<file path="src/rtl/counter_timer_ctrl.sv">
// counter_timer_ctrl
// Programmable interval timer built around a WIDTH-bit up-counter.
// A prescaler divides the clock into ticks, and the counter advances once per tick.
// The timer can run one-shot or auto-reload, and can be paused and resumed.
//
// Ports
//   CLK      : system clock, all state changes on rising edge
//   Rd       : synchronous active-high reset
//   start    : start/restart; latches period, prescale and mode
//   stop     : abort to IDLE (periods is kept)
//   pause    : level, freezes the timer while high
//   mode     : 0 one-shot, 1 auto-reload
//   period   : terminal count; one period is period+1 ticks
//   prescale : one tick every prescale+1 clocks
//   Q        : current count
//   busy     : high in RUN or PAUSE
//   tc       : one-cycle terminal-count pulse
//   done     : one-shot completed, held until start/stop/Rd
//   periods  : completed periods, saturating at 255
//
// state | meaning
// IDLE  | stopped, Q=0
// RUN   | counting prescaled ticks
// PAUSE | frozen, latched values held
// DONE  | one-shot finished, Q=period held
module counter_timer_ctrl #(
  parameter int WIDTH = 8,
  parameter int PS_W  = 4
) (
  input  logic             CLK,
  input  logic             Rd,
  input  logic             start,
  input  logic             stop,
  input  logic             pause,
  input  logic             mode,
  input  logic [WIDTH-1:0] period,
  input  logic [PS_W-1:0]  prescale,
  output logic [WIDTH-1:0] Q,
  output logic             busy,
  output logic             tc,
  output logic             done,
  output logic [7:0]       periods
);

  typedef enum logic [1:0] {S_IDLE, S_RUN, S_PAUSE, S_DONE} state_t;

  state_t           state_q;
  logic [WIDTH-1:0] q_q, period_q;
  logic [PS_W-1:0]  pc_q, ps_q;
  logic             mode_q, busy_q, tc_q, done_q;
  logic [7:0]       periods_q;

  logic             tick, term;
  logic [PS_W-1:0]  pc_d;
  logic [WIDTH-1:0] q_inc_d;
  logic [7:0]       periods_d;

  always_comb begin
    tick      = (pc_q == ps_q);
    term      = tick && (q_q == period_q);
    pc_d      = tick ? '0 : pc_q + 1'b1;
    q_inc_d   = q_q + 1'b1;
    periods_d = (periods_q == 8'hFF) ? periods_q : periods_q + 8'd1;
  end

  always_ff @(posedge CLK) begin
    if (Rd) begin
      state_q   <= S_IDLE;
      q_q       <= '0;
      pc_q      <= '0;
      period_q  <= '0;
      ps_q      <= '0;
      mode_q    <= 1'b0;
      busy_q    <= 1'b0;
      tc_q      <= 1'b0;
      done_q    <= 1'b0;
      periods_q <= '0;
    end else if (stop) begin
      state_q <= S_IDLE;
      q_q     <= '0;
      pc_q    <= '0;
      busy_q  <= 1'b0;
      tc_q    <= 1'b0;
      done_q  <= 1'b0;
    end else if (start) begin
      // Restart from any state; a coinciding terminal tick is discarded.
      state_q   <= S_RUN;
      period_q  <= period;
      ps_q      <= prescale;
      mode_q    <= mode;
      q_q       <= '0;
      pc_q      <= '0;
      busy_q    <= 1'b1;
      tc_q      <= 1'b0;
      done_q    <= 1'b0;
      periods_q <= '0;
    end else begin
      tc_q <= 1'b0;
      case (state_q)
        S_RUN, S_PAUSE: begin
          if (pause) begin
            state_q <= S_PAUSE;
          end else begin
            // Counting resumes on the same edge pause is seen low, so a
            // pause of N clocks delays the timer by exactly N clocks.
            state_q <= S_RUN;
            pc_q    <= pc_d;
            if (tick) begin
              if (!term) begin
                q_q <= q_inc_d;
              end else begin
                tc_q      <= 1'b1;
                periods_q <= periods_d;
                if (mode_q) begin
                  q_q <= '0;
                end else begin
                  state_q <= S_DONE;
                  busy_q  <= 1'b0;
                  done_q  <= 1'b1;
                end
              end
            end
          end
        end
        default: ;
      endcase
    end
  end

  assign Q       = q_q;
  assign busy    = busy_q;
  assign tc      = tc_q;
  assign done    = done_q;
  assign periods = periods_q;

endmodule

</file>
<file path="config.mk">
export PLATFORM = ihp-sg13g2
export DESIGN_NAME = counter_timer_ctrl
export DESIGN_NICKNAME = d
export VERILOG_FILES = /design/src/rtl/counter_timer_ctrl.sv
export SDC_FILE = /design/constraint.sdc
export NUM_CORES = 1
export LEC_CHECK = 0
export ABC_AREA = 1
export BUFFER_PORTS_ARGS = -buffer_cell sg13g2_buf_2
export CAP_MARGIN = 20
export CORE_ASPECT_RATIO = 0.6
export CORE_MARGIN = 25
export CORE_UTILIZATION = 55
export CTS_CLUSTER_SIZE = 4
export DETAILED_ROUTE_END_ITERATION = 8
export PLACE_DENSITY = 0.9
export SLEW_MARGIN = 20
export SYNTH_ARGS = -nofsm -noshare
export SYNTH_HDL_FRONTEND = slang
export SYNTH_SLANG_ARGS = --single-unit
</file>
<file path="constraint.sdc">
create_clock -name CLK -period 1.5 [get_ports CLK]
set_input_delay 0.3 -clock CLK [delete_from_list [all_inputs] [get_ports CLK]]
set_output_delay 0.3 -clock CLK [all_outputs]
set_load 0.02 [all_outputs]
</file>
# ---- After elaboration in Yosys (flattened, before gate mapping)
# Cells that the tools add are included.
# Widths: inputs -> output; s select.
dict set report word_totals {
  in_bits 18
  word_cells 64
  out_inout_bits 19
  reg_bits 38
}
dict set report classes {
  n_bitwise 5
  muxes 22
  reduce_logical 14
  n_addsub 3
  n_eq_ne 9
}
# cell count
set ops {}
lappend ops {{$mux 8} 8}
lappend ops {{$add 8x1->8 const B} 2}
lappend ops {{$reduce_and 5->1} 2}
lappend ops {{$mux 1} 9}
lappend ops {{$eq 8x8->1} 1}
lappend ops {{$eq 8x8->1 const B} 1}
lappend ops {{$mux 2} 4}
lappend ops {{$ne 2x2->1 const B} 4}
lappend ops {{$reduce_and 6->1} 1}
lappend ops {{$reduce_bool 2->1} 3}
lappend ops {{$reduce_or 6->1} 1}
lappend ops {{$not 1->1} 5}
lappend ops {{$add 4x1->4 const B} 1}
lappend ops {{$eq 4x4->1} 1}
lappend ops {{$mux 4} 1}
lappend ops {{$reduce_and 2->1} 2}
lappend ops {{$reduce_and 4->1} 1}
lappend ops {{$reduce_or 2->1} 2}
lappend ops {{$reduce_or 3->1} 1}
lappend ops {{$eq 2x1->1 const B} 1}
lappend ops {{$eq 2x2->1 const B} 1}
lappend ops {{$logic_and 1x1->1} 1}

# ---- Logic depth before layout (Yosys ltp)
# Gate-level depths: netlist (run 1).
dict set report logic_depth {
  word_depth 7
  ltp_mapped 10
  depth_no_buf 10
}

# ---- Least setup slack after synthesis (run 1)
# OpenSTA, ideal clock, no wires.
dict set report synth_path {
  path_type {register -> register}
  start {register q_q[7], in the netlist Q[7]}
  end {register q_q[2], in the netlist Q[2]}
  synth_period_minus_slack_ns 1.180
  path_buffers 0
  t_arrival_ns 1.060
  setup_ns 0.120
  path_stages_with_launch 11
  t_required_ns 1.380
  path_slack_ns 0.320
  path_cell_list {dfrbpq_1 xnor2_1 nand2_1 nor2_1 nand2_2 nor2b_1 nand2_1 nand2_2 inv_1 a21oi_1 nor2_1}
}
dict set report synth_via {
  elab_chain_cells 4
  word_cells_on_any_way 5
  classes_between {2 x eq/ne; 1 x mux; 2 x reduce/logical}
}
# element line
set synth_rtl {}
lappend synth_rtl {{start: declaration} 48} ;# logic [WIDTH-1:0] q_q, period_q;
lappend synth_rtl {{start signal: assignment} 110} ;# q_q <= q_inc_d;
lappend synth_rtl {{$eq 8x8->1 (*)} 60} ;# term = tick && (q_q == period_q);
lappend synth_rtl {{$logic_and 1x1->1 (*)} 60}
lappend synth_rtl {{$ne 2x2->1 (no line)} -}
lappend synth_rtl {{$reduce_and 4->1 (no line)} -}
# Every way passes the cells marked *; elsewhere a longest branch is shown, timed or not.
# A chain may end at the register's enable or synchronous reset.

# ---- Final worst setup path (run 1)
dict set report layout_path {
  start {register pc_q[0]}
  end {register periods_q[7], in the netlist periods[7]}
}
dict set report layout_via {
  elab_chain_cells 4
  word_cells_on_any_way 5
  classes_between {1 x eq/ne; 4 x reduce/logical}
}
# element line
set layout_rtl {}
lappend layout_rtl {{start: declaration} 49} ;# logic [PS_W-1:0] pc_q, ps_q;
lappend layout_rtl {{start signal: assignment} 107} ;# pc_q <= pc_d;
lappend layout_rtl {{$eq 4x4->1 (*)} 59} ;# tick = (pc_q == ps_q);
lappend layout_rtl {{$logic_and 1x1->1} 60}
lappend layout_rtl {{$reduce_bool 2->1 (no line)} -}
lappend layout_rtl {{$reduce_and 6->1 (no line) (*)} -}
lappend layout_rtl {{end signal: assignment} 113} ;# periods_q <= periods_d;
lappend layout_rtl {{end: declaration} 51} ;# logic [7:0] periods_q;
# Marked as above.

==> results_dict.tcl, run 1 <==
set metrics [dict create \
    routed_wl_um 6860 \
    final_util 0.704 \
    first_iter_violations 114 \
    stdcell_count 330 \
    syn-cell-area_mm2 0.00354 \
    core_region_area_mm2 0.00621 \
    grt_pass1_vias 1863 \
    drive_gt1_frac 0.173 \
    arrival_ns 1.49 \
    setup_viol 0 \
    synth_top_area_cell "dfrbpq_1" \
    cts_buffer_depth 2 \
    cts_hold_buffers 0 \
    yosys-mux-area-fraction 0 \
    nNetsFinal 348 \
    numPortBuffers 36 \
    synth_compound_area_frac 0.143 \
    synth_top_area_frac 0.526 \
    syn2layout_area_growth_pct 23.6 \
    syn_inst 234 \
    endpoint_kind "register" \
    timing_hold_violations_final 0 \
    drc 0 \
    floorplan.initialDensity 0.570 \
    cap_violations 0 \
    worst_setup_path_start_kind "register" \
    worstMarginPinSlew_ns 0.205 \
    pre_cts_ws_ns 0.0923 \
    avgSynthCellArea_um2 15.1 \
    clk_pin_slew_ns 0.04 \
    drv_fanout 0 \
    skew_ns 0.00615 \
    slew_viol_final 0 \
    period_share 0.925 \
    grt_start_max_net_pins 9 \
    synthXorXnorAreaFrac 0.0656 \
    slowest_stage "dfrbpq_1" \
    grt_antenna_before_repair 0 \
    rsz0062_at_grt "false" \
    fin_setup_tns_ns 0 \
    clock-root-buffer "buf_4" \
    max-slew-margin-rel 0.918 \
    hold_class "input pin to register" \
    whs_ns 0.229 \
    cts_setup_buffers 0 \
    crit_required_ns 1.60 \
    antenna_left 0 \
    rows 16 \
    cts_tree "built" \
    routedWlPerCell_um 20.8 \
    period_needed_ns 1.39 \
    power_density_mw_per_mm2 456 \
    cp_max_fo 6 \
    grt_use_total 0.0577 \
    run_status "finished, final reports clean" \
    via_count 1750 \
    die_x_um 154 \
    grt_pass1_wl_um 11000 \
    ios 37 \
    nFillCells 310 \
    taps 0 \
    die_h_um 112 \
    first_pass_iters 4 \
    dieArea_mm2 0.0172 \
    ys_types 20 \
    path_class "register to register" \
    p_leak_nw 135 \
    placed_cells 319 \
    fin_ws_ns 0.112 \
    insertion_delay_ns 0.23 \
    synth_seq_area_share 0.526 \
    worst-r2r-setup-slack_ns 0.11 \
    power_mw 2.00 \
    placed_area_mm2 0.00422 \
    final_cell_area_mm2 0.00437 \
    place_congestion 0.490 \
    layout_common_cells "dfrbpq_1, tiehi, buf_2" \
    synth_warnings 1 \
    drt-vias-per-instance 5.30 \
    peakVddDrop_mv 6.67 \
    timing.critical_path.cells "xnor2_1 -> nand2_1 -> nor2_2 -> nand2_2 -> nor2_2 -> nand3_1 -> nand2_2 -> buf_1 -> nand2_1 -> a21oi_1" \
    n_antenna_cell 0 \
    cts.sinks 38 \
    cts_buffers 9 \
    grt-ovfl-total 0 \
    htreeDepth 3 \
    dp_hpwl_um 5540 \
    synth_comb_area_leader "simple AND/OR/NAND/NOR gates" \
    max_stage_delay_ns 0.25 \
    synthSimpleGateAreaFrac 0.208 \
    ys_seq_elements 38 \
    fmax_ghz 0.720 \
    synthTopCellsByArea "dfrbpq_1, a21oi_1, xnor2_1" \
]
cells in the mapped netlist:
cell type / number
o21ai_1: 23
nand2b_1: 2
inv_1: 32
buf_1: 3
nor2b_1: 6
xnor2_1: 15
nor3_2: 1
a22oi_1: 4
nor2_1: 26
a21oi_1: 28
nand3_1: 10
tiehi: 1
xor2_1: 1
nand2_2: 4
nand2_1: 27
dfrbpq_1: 38
nand4_1: 1
and2_1: 3
nor3_1: 5
nor2_2: 4
worst paths after layout:
path / cells past startpoint / start / to
min: 2 / Rd / periods[3]$_SDFFE_PP0P_
max reg2reg: 10 / pc_q[0]$_SDFFE_PP0P_ / periods[7]$_SDFFE_PP0P_
max: 10 / pc_q[0]$_SDFFE_PP0P_ / periods[7]$_SDFFE_PP0P_
min reg2reg: 2 / busy$_SDFFE_PP0P_ / busy$_SDFFE_PP0P_
report_power, final:
part / internal [mW] / total, mW / switching (mW)
logic: 0.0501 / 0.133 / 0.0830
registers: 1.40 / 1.41 / 0.0128
clock network: 0.223 / 0.447 / 0.224
total: 1.68 / 2.00 / 0.320
flip-flops by register name, summed over array words and instances, names as in the netlist:
signal    cells
busy          1
mode_q        1
tc            1
state_q       2
ps_q          4
done          1
Q             8
periods       8
period_q      8
pc_q          4
worst max-delay path, delay by kind of cell, from the launching register on:
| kind | cells | cell delay (ns) |
|---|---|---|
| flip-flops | 1 | 0.25 |
| AND/OR/NAND/NOR | 7 | 0.65 |
| AO/OA/AOI/OAI | 1 | 0.08 |
| buffers and inverters | 1 | 0.14 |
| XOR/XNOR | 1 | 0.13 |
layout make-up:
class                   count  area [µm²]  share of cell area
multi-input cells         160        1480               0.339
inverters                  32         174              0.0398
clock buffers               9         131              0.0299
repair buffers             51         435              0.0996
tie cells                  38         276              0.0631
flip-flops and latches     38        1860               0.426
clock inverters             2        10.9             0.00249
repair_timing:
item                                   in CTS  in global routing
gates resized for setup                     0                  3
setup endpoints to repair                   0                  2
endpoints found under the hold margin       0                  0
routing by layer:
layer   GRT usage  up-vias  share of wire  wire (µm)
Metal5          0        -              0          0
Metal4          0        0          0.020        134
Metal3      0.101       37           0.47       3250
Metal2      0.133      773           0.51       3470
Metal1          -      940              -          -
cells by family (layout without fill, tap and decap cells):
logic type | count (synthesis) | count (layout)
buffers and inverters | 35 | 94
other | 1 | 38
AO/OA/AOI/OAI | 55 | 55
XOR/XNOR | 16 | 16
AND/OR/NAND/NOR | 89 | 89
flip-flops | 38 | 38
Power figures use the tool's default switching activity.
==> run 2, diff against run 1 <==
Settings changed: BUFFER_PORTS_ARGS -buffer_cell sg13g2_buf_2 to not set, DONT_BUFFER_PORTS set to 1, PLACE_DENSITY 0.9 to 0.83.
==> results_dict.tcl, run 2 (synthesis gave the netlist of run 1 again) <==
set metrics [dict create \
    run_status "finished, final reports clean" \
    cts_buffer_depth 2 \
    setup_viol 0 \
    worst_setup_path_start_kind "register" \
    taps 0 \
    final_util 0.659 \
    timing_hold_violations_final 0 \
    cts.sinks 38 \
    clock-root-buffer "buf_4" \
    period_share 0.900 \
    wl_metal4_um 65 \
    crit_required_ns 1.60 \
    numPortBuffers 0 \
    final_cell_area_mm2 0.00409 \
    fin_ws_ns 0.149 \
    dp_hpwl_um 5100 \
    whs_ns 0.127 \
    drc 0 \
    antenna_left 0 \
    nFillCells 322 \
    via_count 1588 \
    hold_class "input pin to register" \
    clk_pin_slew_ns 0.04 \
    p_clk_frac 0.228 \
    grt_pass1_vias 1667 \
    nNetsFinal 320 \
    switching_power_mw 0.312 \
    drive_gt1_frac 0.0596 \
    ios 37 \
    drt-metal2-wl_um 3090 \
    combPwrFrac 0.054 \
    core_region_area_mm2 0.00621 \
    grt_start_max_net_pins 9 \
    fin_setup_tns_ns 0 \
    placed_area_mm2 0.00394 \
    p_leak_nw 146 \
    grt-ovfl-total 0 \
    syn2layout_area_growth_pct 15.7 \
    critical-path-top-delay-family "simple AND/OR/NAND/NOR gates" \
    placed_cells 289 \
    max-slew-margin-rel 0.918 \
    peakVddDrop_mv 2.88 \
    first_iter_violations 57 \
    die_h_um 112 \
    grt_use_total 0.0518 \
    routed_wl_um 6200 \
    ctsResizeCount 0 \
    floorplan.initialDensity 0.570 \
    rows 16 \
    dieArea_mm2 0.0172 \
    grt_antenna_before_repair 0 \
    dr.max_layer_used "Metal4" \
    worstMarginPinSlew_ns 0.206 \
    cp_max_fo 4 \
    layout_common_cells "dfrbpq_1, tiehi, inv_1" \
    arrival_ns 1.45 \
    internal_power_mw 1.66 \
    cts_buffers 9 \
    max_stage_delay_ns 0.23 \
    timing.critical_path.cells "nand2_1 -> nor2b_1 -> nand2_1 -> nor2b_1 -> nand2_1 -> nor2b_1 -> xor2_1 -> a22oi_1 -> nor2_1" \
    die_x_um 154 \
    cts_tree "built" \
    path_buf_inv 0 \
    drt-vias-per-instance 5.26 \
    dr_wl_metal3_um 3040 \
    power_density_mw_per_mm2 482 \
    swShare 0.158 \
    cts_hold_buffers 0 \
    stdcell_count 302 \
    p_seq_frac 0.717 \
    cts_setup_buffers 0 \
    path_class "register to register" \
    grt_pass1_wl_um 9810 \
    place_congestion 0.493 \
    fmax_ghz 0.740 \
    slew_viol_final 0 \
    period_needed_ns 1.35 \
    drv_fanout 0 \
    insertion_delay_ns 0.22 \
    endpoint_kind "register" \
    power_mw 1.97 \
    skew_ns 0.00570 \
    first_pass_iters 4 \
    slowest_stage "dfrbpq_1" \
    htreeDepth 3 \
    pre_cts_ws_ns 0.174 \
    routedWlPerCell_um 20.5 \
    cap_violations 0 \
    n_antenna_cell 0 \
]
==> run 2: worst register-to-register path: stages, from the launching register on <==
cell and delay, ns:
dfrbpq_1 0.23, nand2_1 0.09, nor2b_1 0.14, nand2_1 0.13
nor2b_1 0.11, nand2_1 0.11, nor2b_1 0.11, xor2_1 0.13
a22oi_1 0.08, nor2_1 0.08
==> run 2: area by class of cell <==
| cell class | count | area [µm²] | share of cell area |
|---|---|---|---|
| Timing Repair Buffer | 23 | 167 | 0.0408 |
| Sequential cell | 38 | 1860 | 0.455 |
| Inverter | 32 | 174 | 0.0426 |
| Clock buffer | 9 | 131 | 0.0319 |
| Tie cell | 38 | 276 | 0.0674 |
| Multi-Input combinational cell | 160 | 1470 | 0.360 |
| Clock inverter | 2 | 10.9 | 0.00266 |
==> run 2: path summary, 6_finish.rpt <==
kind | startpoint | to | slack, ns | cells after the start
worst max-delay path | Q[1]$_SDFFE_PP0P_ | Q[7]$_SDFFE_PP0P_ | 0.15 | 9
worst max register to register | Q[1]$_SDFFE_PP0P_ | Q[7]$_SDFFE_PP0P_ | 0.15 | 9
worst min register to register | ps_q[2]$_SDFFE_PP0P_ | ps_q[2]$_SDFFE_PP0P_ | 0.30 | 2
worst min-delay path | Rd | periods[5]$_SDFFE_PP0P_ | 0.13 | 1
==> run 2: power by group through the flow <==
stage          combinational (mW)  clock [mW]  sequential [mW]
2_1_floorplan              0.0817           0             1.43
3_3_place_gp                0.102           0             1.43
3_5_place_dp                0.105           0             1.43
4_1_cts                     0.105       0.458             1.42
5_1_grt                     0.123       0.496             1.42
6_report                    0.108       0.450             1.42
==> run 2: routing by layer <==
| layer | global-route usage | up-vias |
|---|---|---|
| Metal5 | 0 | - |
| Metal4 | 0 | 0 |
| Metal3 | 0.0937 | 17 |
| Metal2 | 0.116 | 687 |
| Metal1 | - | 884 |
==> run 3, diff against run 2 <==
Settings changed: CORE_UTILIZATION 55 to 41, PLACE_DENSITY 0.83 to 0.67.
==> results_dict.tcl, run 3 (synthesis gave the netlist of run 1 again) <==
set metrics [dict create \
    run_status "finished, final reports clean" \
    grt_pass1_wl_um 10000 \
    period_share 0.860 \
    n_antenna_cell 0 \
    rows 18 \
    drc 0 \
    ctsResizeCount 0 \
    core_region_area_mm2 0.00810 \
    die_h_um 122 \
    drive_gt1_frac 0.0594 \
    combPwrFrac 0.056 \
    pre_cts_ws_ns 0.220 \
    worstMarginPinSlew_ns 0.230 \
    cts_buffer_depth 2 \
    routed_wl_um 6590 \
    setup_viol 0 \
    final_cell_area_mm2 0.00410 \
    timing_hold_violations_final 0 \
    slowest_stage "dfrbpq_1" \
    timing.critical_path.cells "nand2_1 -> nor2b_1 -> nand2_1 -> nor2b_1 -> nand2_1 -> nor2b_1 -> xor2_1 -> a22oi_1 -> nor2_1" \
    cts_buffers 9 \
    crit_required_ns 1.61 \
    fin_setup_tns_ns 0 \
    slew_viol_final 0 \
    p_seq_frac 0.714 \
    drt-metal2-wl_um 3210 \
    antenna_left 0 \
    die_x_um 170 \
    cap_violations 0 \
    power_density_mw_per_mm2 482 \
    clock-root-buffer "buf_4" \
    insertion_delay_ns 0.23 \
    cts_setup_buffers 0 \
    max-slew-margin-rel 0.908 \
    arrival_ns 1.40 \
    numPortBuffers 0 \
    grt_pass1_vias 1608 \
    hold_class "input pin to register" \
    grt_start_max_net_pins 9 \
    fmax_ghz 0.775 \
    cts.sinks 38 \
    first_pass_iters 4 \
    max_stage_delay_ns 0.23 \
    skew_ns 0.00659 \
    ios 37 \
    dr_wl_metal3_um 3290 \
    drt-vias-per-instance 5.12 \
    p_leak_nw 260 \
    taps 0 \
    htreeDepth 3 \
    final_util 0.506 \
    grt-ovfl-total 0 \
    cp_max_fo 5 \
    rsz0062_at_grt "false" \
    peakVddDrop_mv 5.08 \
    nFillCells 488 \
    path_class "register to register" \
    routedWlPerCell_um 21.7 \
    path_buf_inv 0 \
    critical-path-top-delay-family "simple AND/OR/NAND/NOR gates" \
    syn2layout_area_growth_pct 15.9 \
    dp_hpwl_um 5380 \
    swShare 0.160 \
    endpoint_kind "register" \
    worst_setup_path_start_kind "register" \
    wl_metal4_um 82 \
    place_congestion 0.482 \
    nNetsFinal 321 \
    clk_pin_slew_ns 0.04 \
    via_count 1550 \
    floorplan.initialDensity 0.437 \
    cts_hold_buffers 0 \
    dieArea_mm2 0.0207 \
    grt_antenna_before_repair 0 \
    grt_use_total 0.0461 \
    p_clk_frac 0.230 \
    cts_tree "built" \
    layout_common_cells "dfrbpq_1, tiehi, inv_1" \
    placed_area_mm2 0.00396 \
    first_iter_violations 67 \
    fin_ws_ns 0.210 \
    drv_fanout 0 \
    period_needed_ns 1.29 \
    internal_power_mw 1.66 \
    switching_power_mw 0.316 \
]
==> run 3: changes by cell type in the layout (fill, tap and decap cells not counted), sizes merged <==
| cell | before | now |
|---|---|---|
| buf | 32 | 33 |
==> run 3: final timing paths <==
path / from / to / slack [ns] / cells past startpoint
setup / recovery: Q[0]$_SDFFE_PP0P_ / Q[7]$_SDFFE_PP0P_ / 0.21 / 9
hold / removal: Rd / periods[4]$_SDFFE_PP0P_ / 0.12 / 1
setup reg to reg: Q[0]$_SDFFE_PP0P_ / Q[7]$_SDFFE_PP0P_ / 0.21 / 9
hold reg to reg: ps_q[2]$_SDFFE_PP0P_ / ps_q[2]$_SDFFE_PP0P_ / 0.30 / 2
==> run 3: metal layers <==
metal   share of wire  GRT usage
Metal3           0.50     0.0847
Metal5              0          0
Metal2           0.49      0.101
Metal4          0.012          0
==> run 3: layout make-up <==
type,instances,area [µm²],share of cell area
sequential,38,1860,0.454
multi-input combinational,160,1470,0.359
tie,38,276,0.0673
timing repair buffer,24,174,0.0425
inverter,32,174,0.0425
clock buffer,9,131,0.0319
clock inverter,2,10.9,0.00265
==> run 3: power by group through the flow <==
stage / logic (mW) / clock network, mW / registers, mW
floorplan: 0.0817 / 0 / 1.43
global route: 0.126 / 0.516 / 1.41
finish: 0.110 / 0.455 / 1.41
detailed placement: 0.109 / 0 / 1.43
global placement: 0.108 / 0 / 1.43
CTS: 0.110 / 0.471 / 1.41
==> run 3: metrics by stage <==
stage | hold WS (ns) | std cells | total power [mW]
floorplan | 0.274 | 271 | 1.51
global placement | 0.290 | 292 | 1.54
detailed placement | 0.294 | 292 | 1.54
CTS | 0.106 | 303 | 1.99
global route | 0.0845 | 303 | 2.06
finish | 0.119 | 303 | 1.98
